**config.mk**
```make
export PLATFORM = asap7
export DESIGN_NAME = rr_arbiter8
export DESIGN_NICKNAME = d
export VERILOG_FILES = /design/src/rtl/rr_arbiter8.sv
export SDC_FILE = /design/constraint.sdc
export NUM_CORES = 1
export LEC_CHECK = 0
export ABC_AREA = 1
export BUFFER_PORTS_ARGS = -buffer_cell BUFx2_ASAP7_75t_R
export CAP_MARGIN = 20
export CORE_AREA = 1 1 11.1 11.3
export CORNER = TC
export DETAILED_ROUTE_END_ITERATION = 10
export DIE_AREA = 0 0 12.1 12.3
export PLACE_DENSITY_LB_ADDON = 0.05
export SLEW_MARGIN = 15
export SYNTH_ARGS = -nofsm -noshare
export SYNTH_HDL_FRONTEND = slang
export SYNTH_SLANG_ARGS = --single-unit
```
**constraint.sdc**
```tcl
# times in ps, capacitances in fF
create_clock -name clk -period 565 [get_ports clk]
set_input_delay 56.5 -clock clk [delete_from_list [all_inputs] [get_ports clk]]
set_output_delay 56.5 -clock clk [all_outputs]
set_load 1 [all_outputs]
```
**src/rtl/rr_arbiter8.sv**
```systemverilog
// rr_arbiter8 -- round-robin arbiter sharing one downstream resource among
// N requesters. The grant is registered and one-hot, with a matching binary
// index and a valid flag. A grant is held until its requester drops the
// request or the hold limit expires. It is always followed by one dead cycle,
// after which priority rotates to the requester after the one last served.
//
// Ports:
//   clk        rising-edge clock
//   rst        asynchronous active-high reset
//   en         when low, no new grant is issued (a running grant continues)
//   req[N]     level-sensitive request vector, bit i = requester i
//   gnt[N]     registered one-hot grant, zero when idle
//   gnt_idx    binary index of the granted requester, zero when idle
//   gnt_valid  high while any grant bit is set
//   preempt    one-cycle pulse in the dead cycle after a timeout release

module rr_arbiter8 #(
  parameter int N        = 8,
  parameter int IDXW     = 3,
  parameter int MAX_HOLD = 16,
  parameter int CNTW     = 8
) (
  input  logic            clk,
  input  logic            rst,
  input  logic            en,
  input  logic [N-1:0]    req,
  output logic [N-1:0]    gnt,
  output logic [IDXW-1:0] gnt_idx,
  output logic            gnt_valid,
  output logic            preempt
);

  typedef enum logic [1:0] {
    IDLE  = 2'd0,
    GRANT = 2'd1,
    REL   = 2'd2
  } state_t;

  // Last value hold_cnt reaches while a grant is visible.
  localparam logic [CNTW-1:0] HOLD_LAST = CNTW'(MAX_HOLD - 1);

  state_t          state;
  state_t          state_nx;
  logic [IDXW-1:0] ptr;
  logic [IDXW-1:0] ptr_nx;
  logic [CNTW-1:0] hold_cnt;
  logic [CNTW-1:0] hold_nx;
  logic [N-1:0]    gnt_nx;
  logic [IDXW-1:0] idx_nx;
  logic            valid_nx;
  logic            preempt_nx;

  // Rotating search
  logic            win_found;
  logic [IDXW-1:0] win_idx;
  logic [IDXW-1:0] cand;

  logic            req_live;
  logic            timeout;

  // Scan upward from ptr. The IDXW-bit add wraps 7->0 on its own, so this
  // needs no explicit modulo.
  always_comb begin
    win_found = 1'b0;
    win_idx   = '0;
    cand      = '0;
    for (int unsigned k = 0; k < N; k++) begin
      cand = ptr + IDXW'(k);
      if (!win_found && req[cand]) begin
        win_found = 1'b1;
        win_idx   = cand;
      end
    end
  end

  assign req_live = req[gnt_idx];
  assign timeout  = (hold_cnt == HOLD_LAST);

  always_comb begin
    state_nx   = state;
    ptr_nx     = ptr;
    hold_nx    = hold_cnt;
    gnt_nx     = gnt;
    idx_nx     = gnt_idx;
    valid_nx   = gnt_valid;
    preempt_nx = 1'b0;

    case (state)
      IDLE: begin
        gnt_nx   = '0;
        idx_nx   = '0;
        valid_nx = 1'b0;
        if (en && win_found) begin
          gnt_nx   = N'(1) << win_idx;
          idx_nx   = win_idx;
          valid_nx = 1'b1;
          hold_nx  = '0;
          state_nx = GRANT;
        end
      end

      GRANT: begin
        if (!req_live || timeout) begin
          gnt_nx     = '0;
          idx_nx     = '0;
          valid_nx   = 1'b0;
          ptr_nx     = gnt_idx + 1'b1;
          // A request that falls on the timeout cycle is a normal release.
          preempt_nx = req_live && timeout;
          state_nx   = REL;
        end else begin
          // The timeout release happens before the counter could wrap.
          hold_nx = hold_cnt + 1'b1;
        end
      end

      REL: begin
        gnt_nx   = '0;
        idx_nx   = '0;
        valid_nx = 1'b0;
        state_nx = IDLE;
      end

      default: begin
        gnt_nx   = '0;
        idx_nx   = '0;
        valid_nx = 1'b0;
        hold_nx  = '0;
        state_nx = IDLE;
      end
    endcase
  end

  always_ff @(posedge clk or posedge rst) begin
    if (rst) begin
      state     <= IDLE;
      ptr       <= '0;
      hold_cnt  <= '0;
      gnt       <= '0;
      gnt_idx   <= '0;
      gnt_valid <= 1'b0;
      preempt   <= 1'b0;
    end else begin
      state     <= state_nx;
      ptr       <= ptr_nx;
      hold_cnt  <= hold_nx;
      gnt       <= gnt_nx;
      gnt_idx   <= idx_nx;
      gnt_valid <= valid_nx;
      preempt   <= preempt_nx;
    end
  end

endmodule

```
==> impl_metrics.ini, run 1 <==
[run_status]
outcome = complete, no violations

[place]
pre_cts_slack_ps = 101
gp_congestion = 0.556
dp_cells = 454
placed_area_sq_um = 43.8
hpwl_um = 617
port_buffers = 23

[logic_synthesis]
synth-simple-area-share = 0.376
synth_commonest_cells = NAND2x1 (59), INVx1 (53), OAI21x1 (41)
synth-compound-area-share = 0.250
yosysTopAreaCell = DFFASRHQNx1
synth_comb_area_leader = simple AND/OR/NAND/NOR gates
synthAdderAreaFrac = 0
synth_top_flop_cell = DFFASRHQNx1
synthesis.area_sq_um = 39.3
ys_seq_area_frac = 0.251
synth-xor-area-share = 0.0368
netlist_top_cells_area = DFFASRHQNx1 (25%), NAND2x1 (13%), OAI21x1 (12%)
synth.avg_cell_area_sq_um = 0.117
synth_seq_cells = 26
synth_top_cell_area_share = 0.251
synthArstFlopShare = 1.00
synthCells = 337
synth_cell_types = 31
yosysMostFrequentCell = NAND2x1
ys_warn_count = 1

[timing]
tightest_slew_ps = 227
hold_viol = 0
finalWorstSetupSlack_ps = 95.0
skew_ps = 5.73
period_needed_ps = 470
rsz0062_at_grt = false
slew_headroom = 0.290
fmaxAchievable_mhz = 2130
fin_setup_tns_ps = 0
drv_slew = 0
setup_viol = 0
min_period_over_period = 0.832

[setup_path]
path_cells = XOR2x2 -> OAI21x1 -> AOI21x1 -> NOR2x2 -> NAND3x2 -> NOR3x2 -> NAND3x2 -> OAI21x1 -> NOR2x2 -> OAI21x1 -> OAI21x1
crit_arrival_ps = 502
rrSetupSlack_ps = 95
r2r-start = ptr[1]
cp_slowest_cell = DFFASRHQNx1
crit_path_frequent_cell = OAI21x1
critPathKind = reg2reg
critPathTopFamily = simple AND/OR/NAND/NOR gates
crit_end = gnt[7]
r2r_end = gnt[7]
start_kind = register
cp.required_ps = 597
critical_path.startpoint = ptr[1]
worst-path-stages = 11
crit_path_end_kind = register
reg2regPathDepth = 11
crit_fanout = 11
critPathMaxStageDelay_ps = 117
cp_num_buf_inv = 0

[clock_tree]
cts_made_buffers = 3
holdBufCountCts = 0
cts_max_level = 1
clock_sinks = 26
clk_path_buf_depth = 2
clkTransAtPathRegs_ps = 45
cts_setup_buffers = 0
cts_resized = 0
tritoncts = done
root_buffer = BUFx2
clock_latency_ps = 51

[final_layout]
nets = 396
n_fill_cell = 585
synthToLayoutAreaGrowth_pct = 12.4
ff_latch_area_sq_um = 9.86
final_area_sq_um = 44.1
multi_input_area_sq_um = 26.0
fin_cells = 458
drive_gt1_frac = 0.180
diodes = 0

[detailed_routing]
vias_per_cell = 6.07
vias = 2782
ant_nets = 0
firstDrtPassIters = 2
dr.first_iter.drc_count = 37
drc = 0
wl_um = 765
avgRoutedWirePerCell_um = 1.67

[global_routing]
grt_pass1_wl_mm = 1.24
grt_max_degree = 27
grt_pass1_vias = 2562
grt_overflow = 0
track_usage = 0.0642

[floorplan]
core_sq_um = 100
initial_utilization = 0.391
die_area_sq_um = 149
die_y_um = 12.3
die_w_um = 12.1
floorplan.rows = 37
ios = 24

[flow_run]
cap_violations = 0

[min_path]
holdCritPathClass = in2reg
## state kept, by name, indices dropped and copies added, names as in the netlist
| register | cells |
|---|---|
| gnt | 8 |
| gnt_idx | 3 |
| gnt_valid | 1 |
| hold_cnt | 8 |
| preempt | 1 |
| ptr | 3 |
| state | 2 |
## cell families after synthesis
group	after synthesis
buffers and inverters	66
DFF	26
and+or+nand+nor	147
xor gates and xnor gates	9
other	1
AOI/OAI and AO/OA	88
## metrics by stage
stage / hold slack, ps / util
CTS: 43.6 / 0.440
global placement: 64.5 / 0.436
floorplan: 61.2 / -
global route: 43.0 / 0.440
finish: 45.5 / 0.440
detailed placement: 64.3 / 0.436
## tightest hold or removal path, cell delays in order
cell,delay (ps)
BUFx2,17
OAI21x1,8
NOR2x2,14
AO21x1,21
## cells in the final DEF (no fill, tap or decap), drive strengths merged
cell       Yosys  layout
DFFASRHQN     26      26
BUF            9      31
NOR2          37      37
AOI21         26      26
AO22           1       1
OA211          1       1
AND3          13      13
XNOR2          2       2
TIEHI          1      26
XOR2           7       7
NOR3           3       3
OA21           2       2
OAI21         41      41
AO21          16      16
OR5            1       1
AO221          1       1
NAND3         14      14
INV           57      57
OR2            3       3
AND2          13      13
OR3            3       3
NAND2         60      60
## metal layers
layer / GRT usage / vias up / wire [um] / share of wire
M6: 0 / 0 / 0 / 0
M2: 0.164 / 1546 / 353 / 0.46
M1: - / 1136 / - / -
M5: 0.00783 / 0 / 10 / 0.013
M4: 0.0152 / 11 / 43 / 0.056
M3: 0.124 / 89 / 357 / 0.47
M7: 0 / - / 0 / 0
## layout make-up
type,instances,area share
flip-flops and latches,26,0.223
multi-input cells,244,0.589
repair buffers,27,0.0459
clock buffers,4,0.00892
tie cells,26,0.0258
inverters,57,0.0581
well taps,74,0.0489
## worst min-delay path by stage
| stage | start | to | slack [ps] | cells after the start |
|---|---|---|---|---|
| final | en | state[0] | 45 | 4 |
| after global routing | en | state[0] | 43 | 4 |
| after CTS | en | state[0] | 44 | 4 |
| after detailed placement | hold_cnt[7] | hold_cnt[7] | 64 | 1 |
| after global placement | hold_cnt[7] | hold_cnt[7] | 64 | 1 |
| after floorplan | hold_cnt[7] | hold_cnt[7] | 61 | 1 |
Power of run 1 is left out: the tool's default activity adds up to more than one toggle a clock period on the data nets, which glitch-free logic cannot reach.
==> inputs of run 2 (changes only) <==
==> constraint.sdc (replaced) <==
# times in ps, capacitances in fF
create_clock -name clk -period 420 [get_ports clk]
set_input_delay 42 -clock clk [delete_from_list [all_inputs] [get_ports clk]]
set_output_delay 42 -clock clk [all_outputs]
set_load 1 [all_outputs]
==> impl_metrics.ini, run 2 (synthesis gave the netlist of run 1 again) <==
[final_layout]
layout_common_cells = NAND2x1 (59), INVx1 (52), OAI21x1 (41)
top_regs = gnt (8), hold_cnt (8)
nets = 427
diodes = 0
synthToLayoutAreaGrowth_pct = 20.1
drive_gt1_frac = 0.246
final_common_cell = NAND2x1

[global_routing]
track_usage = 0.0664
grt_max_degree = 27
grt_pass1_wl_mm = 1.31
grt_pass1_vias = 2717
grt_overflow = 0

[setup_path]
critical_path.startpoint = ptr[0]
critPathMaxStageDelay_ps = 82
start_kind = register
cp.required_ps = 452
critPathTopFamily = simple AND/OR/NAND/NOR gates
crit_fanout = 7
crit_path_frequent_cell = OAI21x1
crit_path_end_kind = register
crit_arrival_ps = 451
cp_num_buf_inv = 1
path_cells = BUFx6f -> XOR2x2 -> OAI21x1 -> AOI21x1 -> NOR2x2 -> NAND3x2 -> NOR3x2 -> NAND3x2 -> OAI21x1 -> NOR2x2 -> OAI21x1 -> OAI21x1
r2r-start = ptr[0]
cp_slowest_cell = DFFASRHQNx1
critPathKind = reg2reg

[detailed_routing]
firstDrtPassIters = 2
vias = 2869
wl_m4_um = 57
dr.first_iter.drc_count = 47
drc = 0
avgRoutedWirePerCell_um = 1.60
wl_um = 780
drt-m2-wl_um = 340
dr_wl_m3_um = 373
vias_per_cell = 5.87
ant_nets = 0

[min_path]
min_from = en
holdCritPathClass = in2reg

[clock_tree]
clkTransAtPathRegs_ps = 45
cts_max_level = 1
clk_path_buf_depth = 2
clock_latency_ps = 52
cts_made_buffers = 3
tritoncts = done
clock_sinks = 26
holdBufCountCts = 0
root_buffer = BUFx2

[timing]
hold_viol = 0
slew_headroom = 0.301
fmaxAchievable_mhz = 2390
min_period_over_period = 0.998
tightest_slew_ps = 224
setup_viol = 0
period_needed_ps = 419
whs_ps = 36.3
skew_ps = 6.61
drv_slew = 0
rsz0062_at_grt = true

[floorplan]
die_w_um = 12.1
die_area_sq_um = 149
initial_utilization = 0.391
ios = 24
floorplan.rows = 37
die_y_um = 12.3
core_sq_um = 100

[run_status]
outcome = complete, no violations

[flow_run]
cap_violations = 0

[place]
port_buffers = 23
gp_congestion = 0.565
hpwl_um = 639
-- run 2: metal layers --
| metal | vias up | GRT usage | part of all wire |
|---|---|---|---|
| M7 | - | 0 | 0 |
| M6 | 0 | 0 | 0 |
| M5 | 0 | 0.00671 | 0.012 |
| M4 | 13 | 0.0205 | 0.073 |
| M3 | 86 | 0.129 | 0.48 |
| M2 | 1572 | 0.166 | 0.44 |
| M1 | 1198 | - | - |
-- run 2: through the flow --
stage,worst slack [ps],TNS [ps],instance area [sq um],util,cells
after global routing,-16.3,-168,47.1,0.470,489
after detailed placement,-3.18,-30.1,45.5,0.454,473
after CTS,-0.833,-0.833,46.8,0.466,486
after floorplan,22.5,0,40.4,-,362
final,0.885,0,47.1,0.470,489
after global placement,0.926,0,45.5,0.454,473
-- run 2: repair_timing --
action,in CTS,in global routing
pin swaps,4,2
setup buffers,9,3
resized for setup,1,2
endpoints found under the setup margin,17,17
-- run 2: cell type report --
cell class,count,area (sq um)
inverter,57,2.58
tap,74,2.16
clock buffer,4,0.394
timing repair buffer,58,4.94
multi-input combinational,244,26.1
tie,26,1.14
fill,582,53.2
sequential,26,9.86
-- run 2: tightest hold or removal path, stage by stage --
cell	delay, ps
BUFx2	17
OAI21x1	9
NOR2x2	11
OAI21x1	18
OAI21x1	11
-- run 2: worst paths after layout --
kind,endpoint,slack [ps],cells after the start
min in group asynchronous,gnt_valid,40,2
hold / removal,gnt[5],36,5
hold reg to reg,hold_cnt[7],61,1
setup reg to reg,gnt[4],0.9,12
setup / recovery,gnt[4],0.9,12
max in group asynchronous,hold_cnt[0],341,2
Power of run 2 is left out for the same reason.
==> inputs of run 3 (changes only) <==
--- a/config.mk
+++ b/config.mk
@@ -10,6 +10,7 @@
 export CAP_MARGIN = 20
 export CORE_AREA = 1 1 11.1 11.3
 export CORNER = TC
+export CTS_BUF_LIST = BUFx4_ASAP7_75t_R BUFx8_ASAP7_75t_R BUFx16f_ASAP7_75t_R
 export DETAILED_ROUTE_END_ITERATION = 10
 export DIE_AREA = 0 0 12.1 12.3
 export PLACE_DENSITY_LB_ADDON = 0.05
==> impl_metrics.ini, run 3 (synthesis gave the netlist of run 1 again) <==
[run_status]
outcome = complete, no violations

[place]
gp_congestion = 0.565
dp_cells = 473
placed_area_sq_um = 45.5
port_buffers = 23
hpwl_um = 639

[floorplan]
floorplan.rows = 37
core_sq_um = 100
die_y_um = 12.3
ios = 24
die_w_um = 12.1
die_area_sq_um = 149
initial_utilization = 0.391

[setup_path]
critPathMaxStageDelay_ps = 79
crit_path_frequent_cell = OAI21x1
cp.required_ps = 457
crit_arrival_ps = 452
crit_fanout = 7
path_cells = BUFx6f -> XOR2x2 -> OAI21x1 -> AOI21x1 -> NOR2x2 -> NAND3x2 -> NOR3x2 -> NAND3x2 -> OAI21x1 -> NOR2x2 -> OAI21x1 -> OAI21x1
start_kind = register
reg2regPathDepth = 12
r2r_end = gnt[5]
crit_path_end_kind = register
critPathKind = reg2reg
rrSetupSlack_ps = 5
cp_slowest_cell = DFFASRHQNx1
r2r-start = ptr[0]

[detailed_routing]
firstDrtPassIters = 3
vias_per_cell = 5.82
avgRoutedWirePerCell_um = 1.59
dr.first_iter.drc_count = 53
ant_nets = 0
wl_um = 779
drc = 0
vias = 2858

[timing]
whs_ps = 37.0
setup_viol = 0
tightest_slew_ps = 223
rsz0062_at_grt = true
fmaxAchievable_mhz = 2410
skew_ps = 5.02
hold_viol = 0
slew_headroom = 0.302
drv_slew = 0
period_needed_ps = 415
min_period_over_period = 0.989

[min_path]
min_from = en
holdPathEnd = gnt[5]
min_path_cells = 5
holdCritPathClass = in2reg

[clock_tree]
root_buffer = BUFx4
tritoncts = done
clk_path_buf_depth = 2
clock_latency_ps = 56
cts_made_buffers = 3
cts_max_level = 1
clock_sinks = 26
holdBufCountCts = 0
clkTransAtPathRegs_ps = 29

[final_layout]
n_fill_cell = 581
final_area_sq_um = 47.5
multi_input_area_sq_um = 26.1
final_common_cell = NAND2x1
drive_gt1_frac = 0.252
ff_latch_area_sq_um = 9.86
fin_cells = 491
layout_common_cells = NAND2x1 (59), INVx1 (51), OAI21x1 (41)
diodes = 0
synthToLayoutAreaGrowth_pct = 21.0
top_regs = gnt (8), hold_cnt (8)
final_util = 0.473
nets = 429

[global_routing]
grt_overflow = 0
track_usage = 0.0660
grt_max_degree = 27
grt_pass1_wl_mm = 1.30
grt_pass1_vias = 2703

[flow_run]
cap_violations = 0
==> run 3: critical path: cells and delay by family, from the launching register on <==
kind	cells	cell delay (ps)
buffers and inverters	1	30
AOI/OAI and AO/OA	5	112
DFF	1	79
xor gates and xnor gates	1	50
and+or+nand+nor	5	120
==> run 3: worst max path at each step <==
stage               slack [ps]     endpoint   start  cells after the start
floorplan                   22       gnt[4]  ptr[0]                     12
global placement           0.9       gnt[4]  ptr[0]                     12
detailed placement          -3  hold_cnt[3]  ptr[0]                     12
CTS                          5       gnt[4]  ptr[0]                     13
global route               -10       gnt[6]  ptr[0]                     12
finish                       5       gnt[5]  ptr[0]                     12
==> run 3: per-stage QoR <==
stage / worst slack, ps / setup TNS [ps]
CTS: 5.16 / 0
global placement: 0.926 / 0
detailed placement: -3.18 / -30.1
global route: -9.69 / -72.5
floorplan: 22.5 / 0
finish: 4.67 / 0
==> run 3: area by class of cell <==
type | instances | share of cell area
repair buffers | 60 | 0.110
tie cells | 26 | 0.0239
clock buffers | 4 | 0.0101
well taps | 74 | 0.0454
multi-input cells | 244 | 0.549
inverters | 57 | 0.0546
flip-flops and latches | 26 | 0.207
==> run 3: repair_timing <==
action | in CTS | in global routing
setup buffers | 7 | 7
pin swaps | 3 | 14
setup endpoints to repair | 11 | 10
gates resized for setup | 0 | 5
hold endpoints to repair | 0 | 0
==> run 3: routing by layer <==
layer / share of wire / routed length (um) / track usage / up-vias
M7: 0 / 0 / 0 / -
M2: 0.44 / 342 / 0.165 / 1557
M3: 0.48 / 371 / 0.128 / 86
M4: 0.071 / 55 / 0.0205 / 13
M1: - / - / - / 1202
M5: 0.012 / 9 / 0.00671 / 0
M6: 0 / 0 / 0 / 0
Power of run 3 is left out for the same reason.
